===== src/rtl/apb_slave_sched.sv =====
// apb_slave_sched: APB fan-out scheduler between the AXI-APB bridge and up to
// four peripherals; one transfer in flight, access timeout, sticky error status.
module apb_slave_sched #(
  parameter int NSLV = 4,
  parameter int ADDR_W = 20,
  parameter int DATA_W = 32,
  parameter int TMO = 256,
  parameter logic [DATA_W-1:0] ERR_DATA = 32'hDEAD_BEEF
) (
  input  logic                   clk,
  input  logic                   rst,
  input  logic                   m_psel,
  input  logic                   m_penable,
  input  logic                   m_pwrite,
  input  logic [ADDR_W-1:0]      m_paddr,
  input  logic [DATA_W-1:0]      m_pwdata,
  output logic [DATA_W-1:0]      m_prdata,
  output logic                   m_pready,
  output logic [NSLV-1:0]        s_psel,
  output logic                   s_penable,
  output logic                   s_pwrite,
  output logic [ADDR_W-1:0]      s_paddr,
  output logic [DATA_W-1:0]      s_pwdata,
  input  logic [NSLV*DATA_W-1:0] s_prdata,
  input  logic [NSLV-1:0]        s_pready,
  input  logic                   err_clr,
  output logic                   err_pulse,
  output logic [7:0]             err_cnt,
  output logic [ADDR_W-1:0]      err_addr,
  output logic                   err_type
);

  localparam logic [2:0] NSLV_L = 3'(NSLV);
  localparam logic [15:0] TMO_LAST = 16'(TMO - 1);

  typedef enum logic [1:0] {
    IDLE   = 2'd0,
    SETUP  = 2'd1,
    ACCESS = 2'd2,
    RESP   = 2'd3
  } state_t;

  state_t state;
  state_t state_d;

  logic              blank;
  logic [1:0]        idx_q;
  logic [15:0]       tmo_cnt;
  logic [1:0]        idx_in;
  logic              idx_ok;
  logic [NSLV-1:0]   sel_oh;
  logic              sel_rdy;
  logic [DATA_W-1:0] sel_rd;
  logic              go_start;
  logic              go_dec;
  logic              acc_done;
  logic              acc_tmo;
  logic              err_ev;
  logic              unused;

  // The upstream enable carries no information the scheduler needs.
  assign unused = m_penable;

  assign idx_in = m_paddr[ADDR_W-1 -: 2];
  assign idx_ok = {1'b0, idx_in} < NSLV_L;
  assign err_ev = go_dec | acc_tmo;

  // One-hot decode of the incoming index and mux of the selected slave.
  always_comb begin
    sel_oh  = '0;
    sel_rdy = 1'b0;
    sel_rd  = '0;
    for (int i = 0; i < NSLV; i++) begin
      if (idx_in == 2'(i)) begin
        sel_oh[i] = 1'b1;
      end
      if (idx_q == 2'(i)) begin
        sel_rdy = s_pready[i];
        sel_rd  = s_prdata[i*DATA_W +: DATA_W];
      end
    end
  end

  // Next state and transfer events; ready beats timeout.
  always_comb begin
    state_d  = state;
    go_start = 1'b0;
    go_dec   = 1'b0;
    acc_done = 1'b0;
    acc_tmo  = 1'b0;
    unique case (state)
      IDLE: begin
        if (m_psel && !blank) begin
          go_start = 1'b1;
          if (idx_ok) begin
            state_d = SETUP;
          end else begin
            go_dec  = 1'b1;
            state_d = RESP;
          end
        end
      end
      SETUP: begin
        state_d = ACCESS;
      end
      ACCESS: begin
        if (sel_rdy) begin
          acc_done = 1'b1;
          state_d  = RESP;
        end else if (tmo_cnt == TMO_LAST) begin
          acc_tmo = 1'b1;
          state_d = RESP;
        end
      end
      RESP: begin
        state_d = IDLE;
      end
      default: begin
        state_d = IDLE;
      end
    endcase
  end

  // State register; blank masks the IDLE cycle right after a response.
  always_ff @(posedge clk) begin
    if (rst) begin
      state <= IDLE;
      blank <= 1'b0;
    end else begin
      state <= state_d;
      blank <= (state == RESP);
    end
  end

  // Request latch: held stable from SETUP until the next start.
  always_ff @(posedge clk) begin
    if (rst) begin
      s_paddr  <= '0;
      s_pwdata <= '0;
      s_pwrite <= 1'b0;
      idx_q    <= '0;
    end else if (go_start) begin
      s_paddr  <= m_paddr;
      s_pwdata <= m_pwdata;
      s_pwrite <= m_pwrite;
      idx_q    <= idx_in;
    end
  end

  // Slave-side select and enable.
  always_ff @(posedge clk) begin
    if (rst) begin
      s_psel    <= '0;
      s_penable <= 1'b0;
    end else begin
      if (go_start && idx_ok) begin
        s_psel <= sel_oh;
      end else if (acc_done || acc_tmo) begin
        s_psel <= '0;
      end
      s_penable <= (state_d == ACCESS);
    end
  end

  // Access timer: cleared in SETUP, counts every ACCESS cycle.
  always_ff @(posedge clk) begin
    if (rst) begin
      tmo_cnt <= '0;
    end else if (state == SETUP) begin
      tmo_cnt <= '0;
    end else if (state == ACCESS) begin
      tmo_cnt <= tmo_cnt + 16'd1;
    end
  end

  // Response to the bridge: read data held until the next response.
  always_ff @(posedge clk) begin
    if (rst) begin
      m_prdata <= '0;
      m_pready <= 1'b0;
    end else begin
      m_pready <= go_dec | acc_done | acc_tmo;
      if (acc_done) begin
        m_prdata <= s_pwrite ? '0 : sel_rd;
      end else if (err_ev) begin
        m_prdata <= ERR_DATA;
      end
    end
  end

  // Error status: address and type are sticky, count saturates.
  always_ff @(posedge clk) begin
    if (rst) begin
      err_pulse <= 1'b0;
      err_addr  <= '0;
      err_type  <= 1'b0;
    end else begin
      err_pulse <= err_ev;
      if (err_ev) begin
        err_addr <= go_dec ? m_paddr : s_paddr;
        err_type <= acc_tmo;
      end
    end
  end

  // Error counter; a clear coinciding with an error counts that error.
  always_ff @(posedge clk) begin
    if (rst) begin
      err_cnt <= '0;
    end else if (err_clr) begin
      err_cnt <= {7'd0, err_ev};
    end else if (err_ev && err_cnt != 8'hFF) begin
      err_cnt <= err_cnt + 8'd1;
    end
  end

endmodule


===== config.mk =====
export PLATFORM = ihp-sg13g2
export DESIGN_NAME = apb_slave_sched
export DESIGN_NICKNAME = d
export VERILOG_FILES = /design/src/rtl/apb_slave_sched.sv
export SDC_FILE = /design/constraint.sdc
export NUM_CORES = 1
export LEC_CHECK = 0
export CAP_MARGIN = 20
export CORE_MARGIN = 35
export CORE_UTILIZATION = 30
export DETAILED_ROUTE_END_ITERATION = 10
export DONT_BUFFER_PORTS = 1
export GPL_TIMING_DRIVEN = 1
export SLEW_MARGIN = 20
export SYNTH_ARGS = -nofsm -noshare
export SYNTH_HDL_FRONTEND = slang
export SYNTH_SLANG_ARGS = --single-unit

===== constraint.sdc =====
create_clock -name clk -period 2.75 [get_ports clk]
set_input_delay 0.55 -clock clk [delete_from_list [all_inputs] [get_ports clk]]
set_output_delay 0.55 -clock clk [all_outputs]
set_load 0.05 [all_outputs]

Word-level counts from Yosys, hierarchy flattened
Index checks and enable logic that the tools add are counted.
{ "totals": {"wordCells": 73, "reg_bits": 142} }
{ "op_classes": {"muxes": 30, "n_addsub": 2, "n_reduce_logical": 12, "bitwise_logic": 1, "eq_ne": 12} }
{ "op_table": {"columns": ["op", "count"], "rows": [
  ["32-bit 2-to-1 mux", 7],
  ["1-bit 2-to-1 mux", 17],
  ["16-bit by 1-bit adder with 16-bit output (second input constant)", 1],
  ["16-bit by 8-bit == test with 1-bit output (second input constant)", 1],
  ["2-bit == test (second input constant)", 7],
  ["8-bit by 1-bit adder with 8-bit output (second input constant)", 1],
  ["4-bit 2-to-1 mux", 2],
  ["8-bit != test (second input constant)", 1],
  ["2-bit case mux with 4 select lines", 1],
  ["2-bit by 1-bit == test with 1-bit output (second input constant)", 3],
  ["2-bit logical NOT", 3],
  ["2-bit 2-to-1 mux", 3],
  ["2-bit nonzero test", 3],
  ["2-bit OR reduction", 2],
  ["1-bit logical AND", 2],
  ["1-bit logical NOT", 1],
  ["1-bit logical OR", 1],
  ["1-bit bitwise OR", 1]
]} }

Depth between registers and ports, before layout
Gate-level depths: netlist (run 1).
{ "depth": {"ltp_word": 10, "mapped_depth": 10} }

Least setup slack after synthesis (run 1)
OpenSTA, ideal clock, no wires.
{ "synth_timing": {"kind": "input to register", "startpoint": "input s_pready[2]", "endpoint": "register m_prdata[30]", "path_stages": 7, "path_slack_ns": 1.301, "arrival_ns": 1.322, "cell_sequence": "mux4_1 -> nand2_1 -> o21ai_1 -> buf_4 -> buf_8 -> nor2_1 -> nor3_2"} }
{ "synth_via": {"elab_chain_len": 5} }
{ "synth_rtl": {"columns": ["item", "line_no", "rtl"], "rows": [
  ["start, declared", "25", "input logic [NSLV-1:0] s_pready,"],
  ["1-bit 2-to-1 mux * (2 in a row)", "77", "if (idx_q == 2'(i)) begin"],
  ["1-bit 2-to-1 mux", "107", "if (sel_rdy) begin"],
  ["1-bit 2-to-1 mux", "91", "unique case (state)"],
  ["32-bit 2-to-1 mux / 2-bit nonzero test (equally long branches)", null, null],
  ["end signal, assigned", "184", "m_prdata <= s_pwrite ? '0 : sel_rd;"],
  ["end, declared", "17", "output logic [DATA_W-1:0] m_prdata,"]
]} }
Every way passes the cells marked *; elsewhere a longest branch is shown, timed or not.
A chain may end at the register's enable or synchronous reset.

==> out/summary.md, run 1 <==
## Cells and area
• number of inserted diodes: 0
• signed area change from the synthesized netlist to the final layout: 17.40%
• layout filler cell count: 2659
• post-route cell area: 15400 sq um
• Final #Nets: 1066
• share of layout cells above drive strength 1: 13.32%
• commonest cells after routing, fill and taps aside: sg13g2_dfrbpq_1 (140), sg13g2_tiehi (140), sg13g2_nand2_1 (135)
• utilization of the core after routing: 36.14%

## Routing
• Vias per Instance: 5.986
• Final Routed Wirelength: 36250 um
• detailed-route wire length per cell: 40.92 um
• Final ANT Viol Nets: 0
• DR iter-0 viols: 307
• detailed-router iteration count before antenna repair: 4
• remaining routing DRC violations: 0
• total via count after detailed routing: 5304

## Yosys
• number of register bits inferred by synthesis: 140
• Post-Syn Instances: 690
• fraction of synthesized area in multiplexers: 9.722%
• leading register cell type out of synthesis: sg13g2_dfrbpq_1
• biggest area consumer among synthesized cells: sg13g2_dfrbpq_1
• summed instance area of the synthesized netlist: 13120 sq um
• share of the synthesized netlist area taken by xor and xnor gates: 1.438%
• dominant combinational cell family by area after synthesis: simple AND/OR/NAND/NOR gates
• Yosys cell types: 35
• post-synthesis area per instance: 19.01 sq um
• top cells by area in the synthesized netlist: sg13g2_dfrbpq_1 (52%), sg13g2_mux4_1 (9.6%), sg13g2_nand2_1 (7.5%)
• Synthesis Warnings: 1
• area fraction in and, or, nand and nor cells after synthesis: 20.97%
• fraction of the mapped netlist area in compound gates: 10.03%
• Seq/Total Area, Yosys: 52.28%
• proportion of netlist area held by the largest area contributor: 52.28%

## Setup path
• FF-to-FF Start: s_paddr[18]
• element type at the critical path start: flip-flop
• cell occurring most often along the worst timing path: sg13g2_buf_1
• worst setup slack for register-to-register paths: 0.91 ns
• critical path endpoint category: flip-flop
• source of the critical timing path: s_paddr[18]
• worst reg2reg path endpoint: m_prdata[12]
• worst-path cell with the longest stage delay: sg13g2_mux4_1
• required time of the critical path: 2.99 ns
• Crit path largest cell delay: 0.37 ns
• Top Family by Delay on Critical Path: buffers and inverters
• kind of critical path: reg2reg
• crit path buf inv count: 2
• Worst R2R Path Depth: 7
• worst path cell trace: mux4_1 > nand2_1 > o21ai_1 > buf_1 > buf_1 > nor2_1 > nor3_2
• Data arrival, critical path: 2.08 ns
• worst-path fanout max: 8

## Timing
• final number of max-transition violations: 0
• worst clock skew: 0.007164 ns
• Setup Viol. Count Final: 0
• final period utilization: 66.87%
• Hold Violations, Final: 0
• clock period minus final worst setup slack: 1.839 ns
• max-slew headroom at the worst pin: 83.00%
• actual transition at the worst max-transition pin: 0.4262 ns
• Setup WS post-layout: 0.9111 ns
• Sum Neg Setup Slack: 0 ns
• unrepaired setup endpoints after global routing: false
• maximum clock frequency: 543.8 MHz
• pins over their fanout limit: 1

## Global route
• wire length of the first global-routing pass: 49470 um
• maximum number of pins on one net before global-route repair: 125
• initial antenna violation count: 0
• total global routing track utilization: 5.972%
• vias in the first global route: 5606
• global route overflow: 0

## Min path
• hold path startpoint: rst
• Worst Hold Depth: 1
• Hold EP: s_paddr[10]
• HP Class: in2reg

## Die
• full die area: 77910 sq um
• Std-Cell Core Area: 42620 sq um
• Die H: 279.1 um
• number of top-level pins: 311
• total number of placement rows: 54
• die extent in x: 279.1 um
• Tap Cells: 0
• initial core utilization: 30.78%

## Power and ir drop
• ratio of total power to cell area: 381.5 nW/um^2
• combinational share of power: 5.3%
• worst supply voltage drop on vdd: 5597 uV
• net switching power of the design: 1.125 mW
• proportion of power drawn by the clock network: 42.4%
• proportion of power drawn by flip-flops and latches: 52.3%
• P_leak: 1780 nW
• cell internal pwr: 4.750 mW
• switch share: 19.14%

## Clocking
• root buffer cell: sg13g2_buf_8
• clock tree from TritonCTS: done
• TritonCTS sink count: 140
• maximum clock insertion buffer count: 3
• insertion delay of the later-clocked pin in the worst-skew pair: 0.37 ns
• count of buffers added by post-CTS timing repair for setup: 0
• H-Tree Level Count: 5
• number of buffers added by the clock tree synthesis step: 49
• hold bufs inserted after CTS: 0
• clock transition time at the flip-flop clock pins of the worst setup and hold paths: 0.03 ns
• post-CTS resize count: 0

## Run status
• run status: finished, violations left
• violated checks: max-fanout violations

## Place
• global placement routability congestion: 0.6139
• post-place setup slack: 0.7383 ns
• total half-perimeter wirelength after legalization and detailed placement: 30200 um
• Port Buffers: 0
• cell area after placement: 13830 sq um

## Run
• number of maximum-capacitance constraint violations: 0

## cell usage after synthesis, types with 6 or more instances
| master | instances |
|---|---|
| sg13g2_a21oi_1 | 90 |
| sg13g2_a21oi_2 | 20 |
| sg13g2_and2_1 | 6 |
| sg13g2_buf_1 | 33 |
| sg13g2_buf_2 | 7 |
| sg13g2_buf_8 | 14 |
| sg13g2_dfrbpq_1 | 140 |
| sg13g2_inv_1 | 6 |
| sg13g2_mux4_1 | 33 |
| sg13g2_nand2_1 | 135 |
| sg13g2_nand2_2 | 23 |
| sg13g2_nand2b_1 | 14 |
| sg13g2_nand3_1 | 18 |
| sg13g2_nand4_1 | 6 |
| sg13g2_nor2_1 | 45 |
| sg13g2_nor2b_1 | 7 |
| sg13g2_nor3_1 | 6 |
| sg13g2_nor3_2 | 22 |
| sg13g2_o21ai_1 | 19 |
| sg13g2_xor2_1 | 8 |
## how the worst max path moves through the flow
stage | endpoint | slack [ns] | depth (start not counted)
after global placement | m_prdata[21] | 0.78 | 7
after global routing | m_prdata[6] | 0.64 | 7
final | m_prdata[12] | 0.91 | 7
after floorplan | m_prdata[30] | 1.30 | 7
after CTS | m_prdata[6] | 0.81 | 7
after detailed placement | m_prdata[6] | 0.74 | 7
## layout make-up
cell class,count,area (sq um),share of cell area (%)
clock buffers,49,1504,9.766
clock inverters,12,65.32,0.4241
inverters,6,32.66,0.2120
multi-input cells,485,5530,35.91
flip-flops and latches,140,6858,44.53
tie cells,140,1016,6.597
repair buffers,54,395.5,2.568
## layer usage
layer	vias up	track usage [%]	routed length [um]
Metal5	-	0	0
Metal4	0	0	288
Metal3	64	9.578	15510
Metal2	2463	14.83	20450
Metal1	2777	-	-
## registers in the layout, indices dropped and copies added (netlist names)
register   count
blank          1
err_addr      20
err_cnt        8
err_pulse      1
err_type       1
m_prdata      32
m_pready       1
s_paddr       20
s_penable      1
s_psel         4
s_pwdata      32
s_pwrite       1
state          2
tmo_cnt       16
## kinds of logic (layout without fill, tap and decap cells)
| logic type | Yosys count | count (layout) |
|---|---|---|
| buffers and inverters | 64 | 121 |
| muxes | 34 | 34 |
| DFF | 140 | 140 |
| other | 1 | 140 |
| and+or+nand+nor | 306 | 306 |
| xor gates and xnor gates | 13 | 13 |
| AOI/OAI and AO/OA | 132 | 132 |
## power by group through the flow
stage	Sequential, mW	Combinational (mW)	Clock (mW)
floorplan	3.06	0.287	0
global placement	3.10	0.303	0
detailed placement	3.10	0.308	0
CTS	3.08	0.309	2.54
global route	3.08	0.343	2.65
finish	3.07	0.310	2.49
## metrics by stage
stage	hold slack (ns)	power, mW	std cells
2_1_floorplan	0.2873	3.348	829
3_3_place_gp	0.2978	3.404	825
3_5_place_dp	0.3018	3.409	825
4_1_cts	0.2614	5.930	886
5_1_grt	0.2544	6.076	886
6_report	0.2541	5.876	886
## worst reg2reg max path, stage delays in order (launching register included)
cell and delay (ns):
sg13g2_dfrbpq_1 0.36, sg13g2_mux4_1 0.38, sg13g2_nand2_1 0.18, sg13g2_o21ai_1 0.20, sg13g2_buf_1 0.24, sg13g2_buf_1 0.20, sg13g2_nor2_1 0.08, sg13g2_nor3_2 0.09
Power figures use the tool's default switching activity.
==> inputs of run 2 (changes only) <==
==> constraint.sdc (replaced) <==
create_clock -name clk -period 1.85 [get_ports clk]
set_input_delay 0.37 -clock clk [delete_from_list [all_inputs] [get_ports clk]]
set_output_delay 0.37 -clock clk [all_outputs]
set_load 0.05 [all_outputs]
==> run 2 against run 1 <==
The run still ends with max-fanout violations unresolved. First-iteration DRC count shrank 3.3%. Count of clock-buffer cells in the layout stayed put. Die area unchanged. Core utilization is 0.22 points higher. Final cell count is 1.0% higher. Register-to-register slack got worse by 0.69 ns. Critical path depth unchanged. Via count hardly changed. Sequential share of layout area is 0.27 points lower. Clock skew is 0.0044 ns higher. Critical path type unchanged. Largest power group unchanged.
==> out/summary.md, run 2 (synthesized netlist as in run 1, its figures left out) <==
## Place
• global placement routability congestion: 0.6093, was 0.6139
• Port Buffers: 0, unchanged
• cell count after placement: 834, was 825
• total half-perimeter wirelength after legalization and detailed placement: 30660 um, was 30200 um

## Timing
• maximum clock frequency: 612.5 MHz, was 543.8 MHz
• final number of max-transition violations: 0, unchanged
• final period utilization: 88.25%, was 66.87%
• clock period minus final worst setup slack: 1.633 ns, was 1.839 ns
• max-slew headroom at the worst pin: 84.82%, was 83.00%
• Sum Neg Setup Slack: 0 ns, unchanged
• worst clock skew: 0.01158 ns, was 0.007164 ns
• tightest hold margin: 0.06429 ns, was 0.2541 ns
• actual transition at the worst max-transition pin: 0.3806 ns, was 0.4262 ns
• unrepaired setup endpoints after global routing: false, unchanged
• Setup Viol. Count Final: 0, unchanged
• Hold Violations, Final: 0, unchanged
• pins over their fanout limit: 1, unchanged

## Min path
• HP Class: in2reg, unchanged
• Hold EP: err_addr[17], was s_paddr[10]
• hold path startpoint: rst, unchanged
• Worst Hold Depth: 1, unchanged

## Setup path
• worst reg2reg path endpoint: m_prdata[1], was m_prdata[12]
• element type at the critical path start: flip-flop, unchanged
• worst path cell trace: and3_2 > nand4_1 > o21ai_1 > buf_2 > buf_1 > nor2_1 > nor3_1, was mux4_1 > nand2_1 > o21ai_1 > buf_1 > buf_1 > nor2_1 > nor3_2
• worst setup slack for register-to-register paths: 0.22 ns, was 0.91 ns
• worst-path fanout max: 8, unchanged
• Crit path largest cell delay: 0.31 ns, was 0.37 ns
• required time of the critical path: 2.08 ns, was 2.99 ns
• critical path endpoint category: flip-flop, unchanged
• kind of critical path: reg2reg, unchanged
• FF-to-FF Start: tmo_cnt[0], was s_paddr[18]
• Data arrival, critical path: 1.87 ns, was 2.08 ns
• Worst R2R Path Depth: 7, unchanged
• worst-path cell with the longest stage delay: sg13g2_nand4_1, was sg13g2_mux4_1

## Cells and area
• flip-flop and latch area: 6858 sq um, unchanged
• Non-Filler Instances: 895, was 886
• signed area change from the synthesized netlist to the final layout: 18.12%, was 17.40%
• layout filler cell count: 2684, was 2659
• number of inserted diodes: 0, unchanged
• utilization of the core after routing: 36.36%, was 36.14%
• total area of multi-input combinational cells: 5530 sq um, unchanged
• top flop regs: m_prdata x32, s_pwdata x32, unchanged
• commonest cells after routing, fill and taps aside: sg13g2_dfrbpq_1 (140), sg13g2_tiehi (140), sg13g2_nand2_1 (135), unchanged
• share of layout cells above drive strength 1: 13.97%, was 13.32%
• Final #Nets: 1075, was 1066

## Global route
• vias in the first global route: 5588, was 5606
• global route overflow: 0, unchanged
• wire length of the first global-routing pass: 50470 um, was 49470 um
• maximum number of pins on one net before global-route repair: 125, unchanged
• initial antenna violation count: 0, unchanged
• total global routing track utilization: 6.114%, was 5.972%

## Routing
• Vias per Instance: 5.922, was 5.986
• detailed-route wire length per cell: 41.21 um, was 40.92 um
• Final ANT Viol Nets: 0, unchanged
• DR iter-0 viols: 297, was 307
• total via count after detailed routing: 5300, was 5304
• remaining routing DRC violations: 0, unchanged
• detailed-router iteration count before antenna repair: 4, unchanged
• Final Routed Wirelength: 36890 um, was 36250 um

## Clocking
• TritonCTS sink count: 140, unchanged
• insertion delay of the later-clocked pin in the worst-skew pair: 0.37 ns, about the same
• clock tree from TritonCTS: done, unchanged
• number of buffers added by the clock tree synthesis step: 49, unchanged
• root buffer cell: sg13g2_buf_8, unchanged
• count of buffers added by post-CTS timing repair for setup: 0, unchanged
• clock transition time at the flip-flop clock pins of the worst setup and hold paths: 0.03 ns, about the same
• H-Tree Level Count: 5, unchanged
• maximum clock insertion buffer count: 3, unchanged
• post-CTS resize count: 0, unchanged
• hold bufs inserted after CTS: 0, unchanged

## Die
• Tap Cells: 0, unchanged
• Die H: 279.1 um, unchanged
• Std-Cell Core Area: 42620 sq um, unchanged
• total number of placement rows: 54, unchanged
• number of top-level pins: 311, unchanged
• die extent in x: 279.1 um, unchanged
• full die area: 77910 sq um, unchanged
• initial core utilization: 30.78%, unchanged

## Run
• number of maximum-capacitance constraint violations: 0, unchanged

## Run status
• violated checks: max-fanout violations, unchanged
• run status: finished, violations left, unchanged

## Power and ir drop
• proportion of power drawn by the clock network: 42.5%, was 42.4%
• proportion of power drawn by flip-flops and latches: 52.1%, was 52.3%
• combinational share of power: 5.3%, about the same
• switch share: 19.37%, was 19.14%
• net switching power of the design: 1.698 mW, was 1.125 mW
• P_leak: 1773 nW, was 1780 nW
• worst supply voltage drop on vdd: 9390 uV, was 5597 uV
• cell internal pwr: 7.066 mW, was 4.750 mW
• ratio of total power to cell area: 565.7 nW/um^2, was 381.5 nW/um^2

-- run 2: how the worst max path moves through the flow --
stage | start | endpoint | slack, ns | depth (start not counted)
final | tmo_cnt[0] | m_prdata[1] | 0.22 | 7
after global routing | tmo_cnt[0] | err_addr[5] | 0.04 | 6
after CTS | tmo_cnt[0] | err_addr[5] | 0.21 | 6
after detailed placement | tmo_cnt[0] | err_addr[4] | 0.21 | 6
after global placement | tmo_cnt[0] | err_addr[5] | 0.26 | 6
after floorplan | s_paddr[18] | err_cnt[1] | 0.45 | 7
-- run 2: metrics by stage --
| step | area, sq um | power, mW | setup slack, ns |
|---|---|---|---|
| CTS | 15500 | 8.840 | 0.2074 |
| finish | 15500 | 8.766 | 0.2174 |
| detailed placement | 13930 | 5.076 | 0.2063 |
| global route | 15500 | 9.065 | 0.03896 |
| floorplan | 14130 | 4.976 | 0.4539 |
| global placement | 13930 | 5.068 | 0.2620 |
-- run 2: critical path, delay by kind of cell, from the launching register on --
family	cells	cell delay (ns)
and+or+nand+nor	4	0.70
buffers and inverters	2	0.36
DFF	1	0.24
AOI/OAI and AO/OA	1	0.19
-- run 2: layer usage --
metal	wire length (um)	track usage, %
Metal3	15630	9.543
Metal5	0	0
Metal4	448	0
Metal2	20810	15.51
-- run 2: power groups by stage --
stage / Clock [mW] / Combinational [mW] / Sequential, mW
after floorplan: 0 / 0.427 / 4.55
final: 3.73 / 0.467 / 4.57
after CTS: 3.80 / 0.467 / 4.58
after detailed placement: 0 / 0.465 / 4.61
after global placement: 0 / 0.459 / 4.61
after global routing: 3.96 / 0.520 / 4.58
-- run 2: layout make-up --
cell class / instances / area share, %
Inverter: 6 / 0.2107
Tie cell: 140 / 6.557
Timing Repair Buffer: 63 / 3.161
Clock buffer: 49 / 9.706
Multi-Input combinational cell: 485 / 35.69
Clock inverter: 12 / 0.4215
Sequential cell: 140 / 44.26
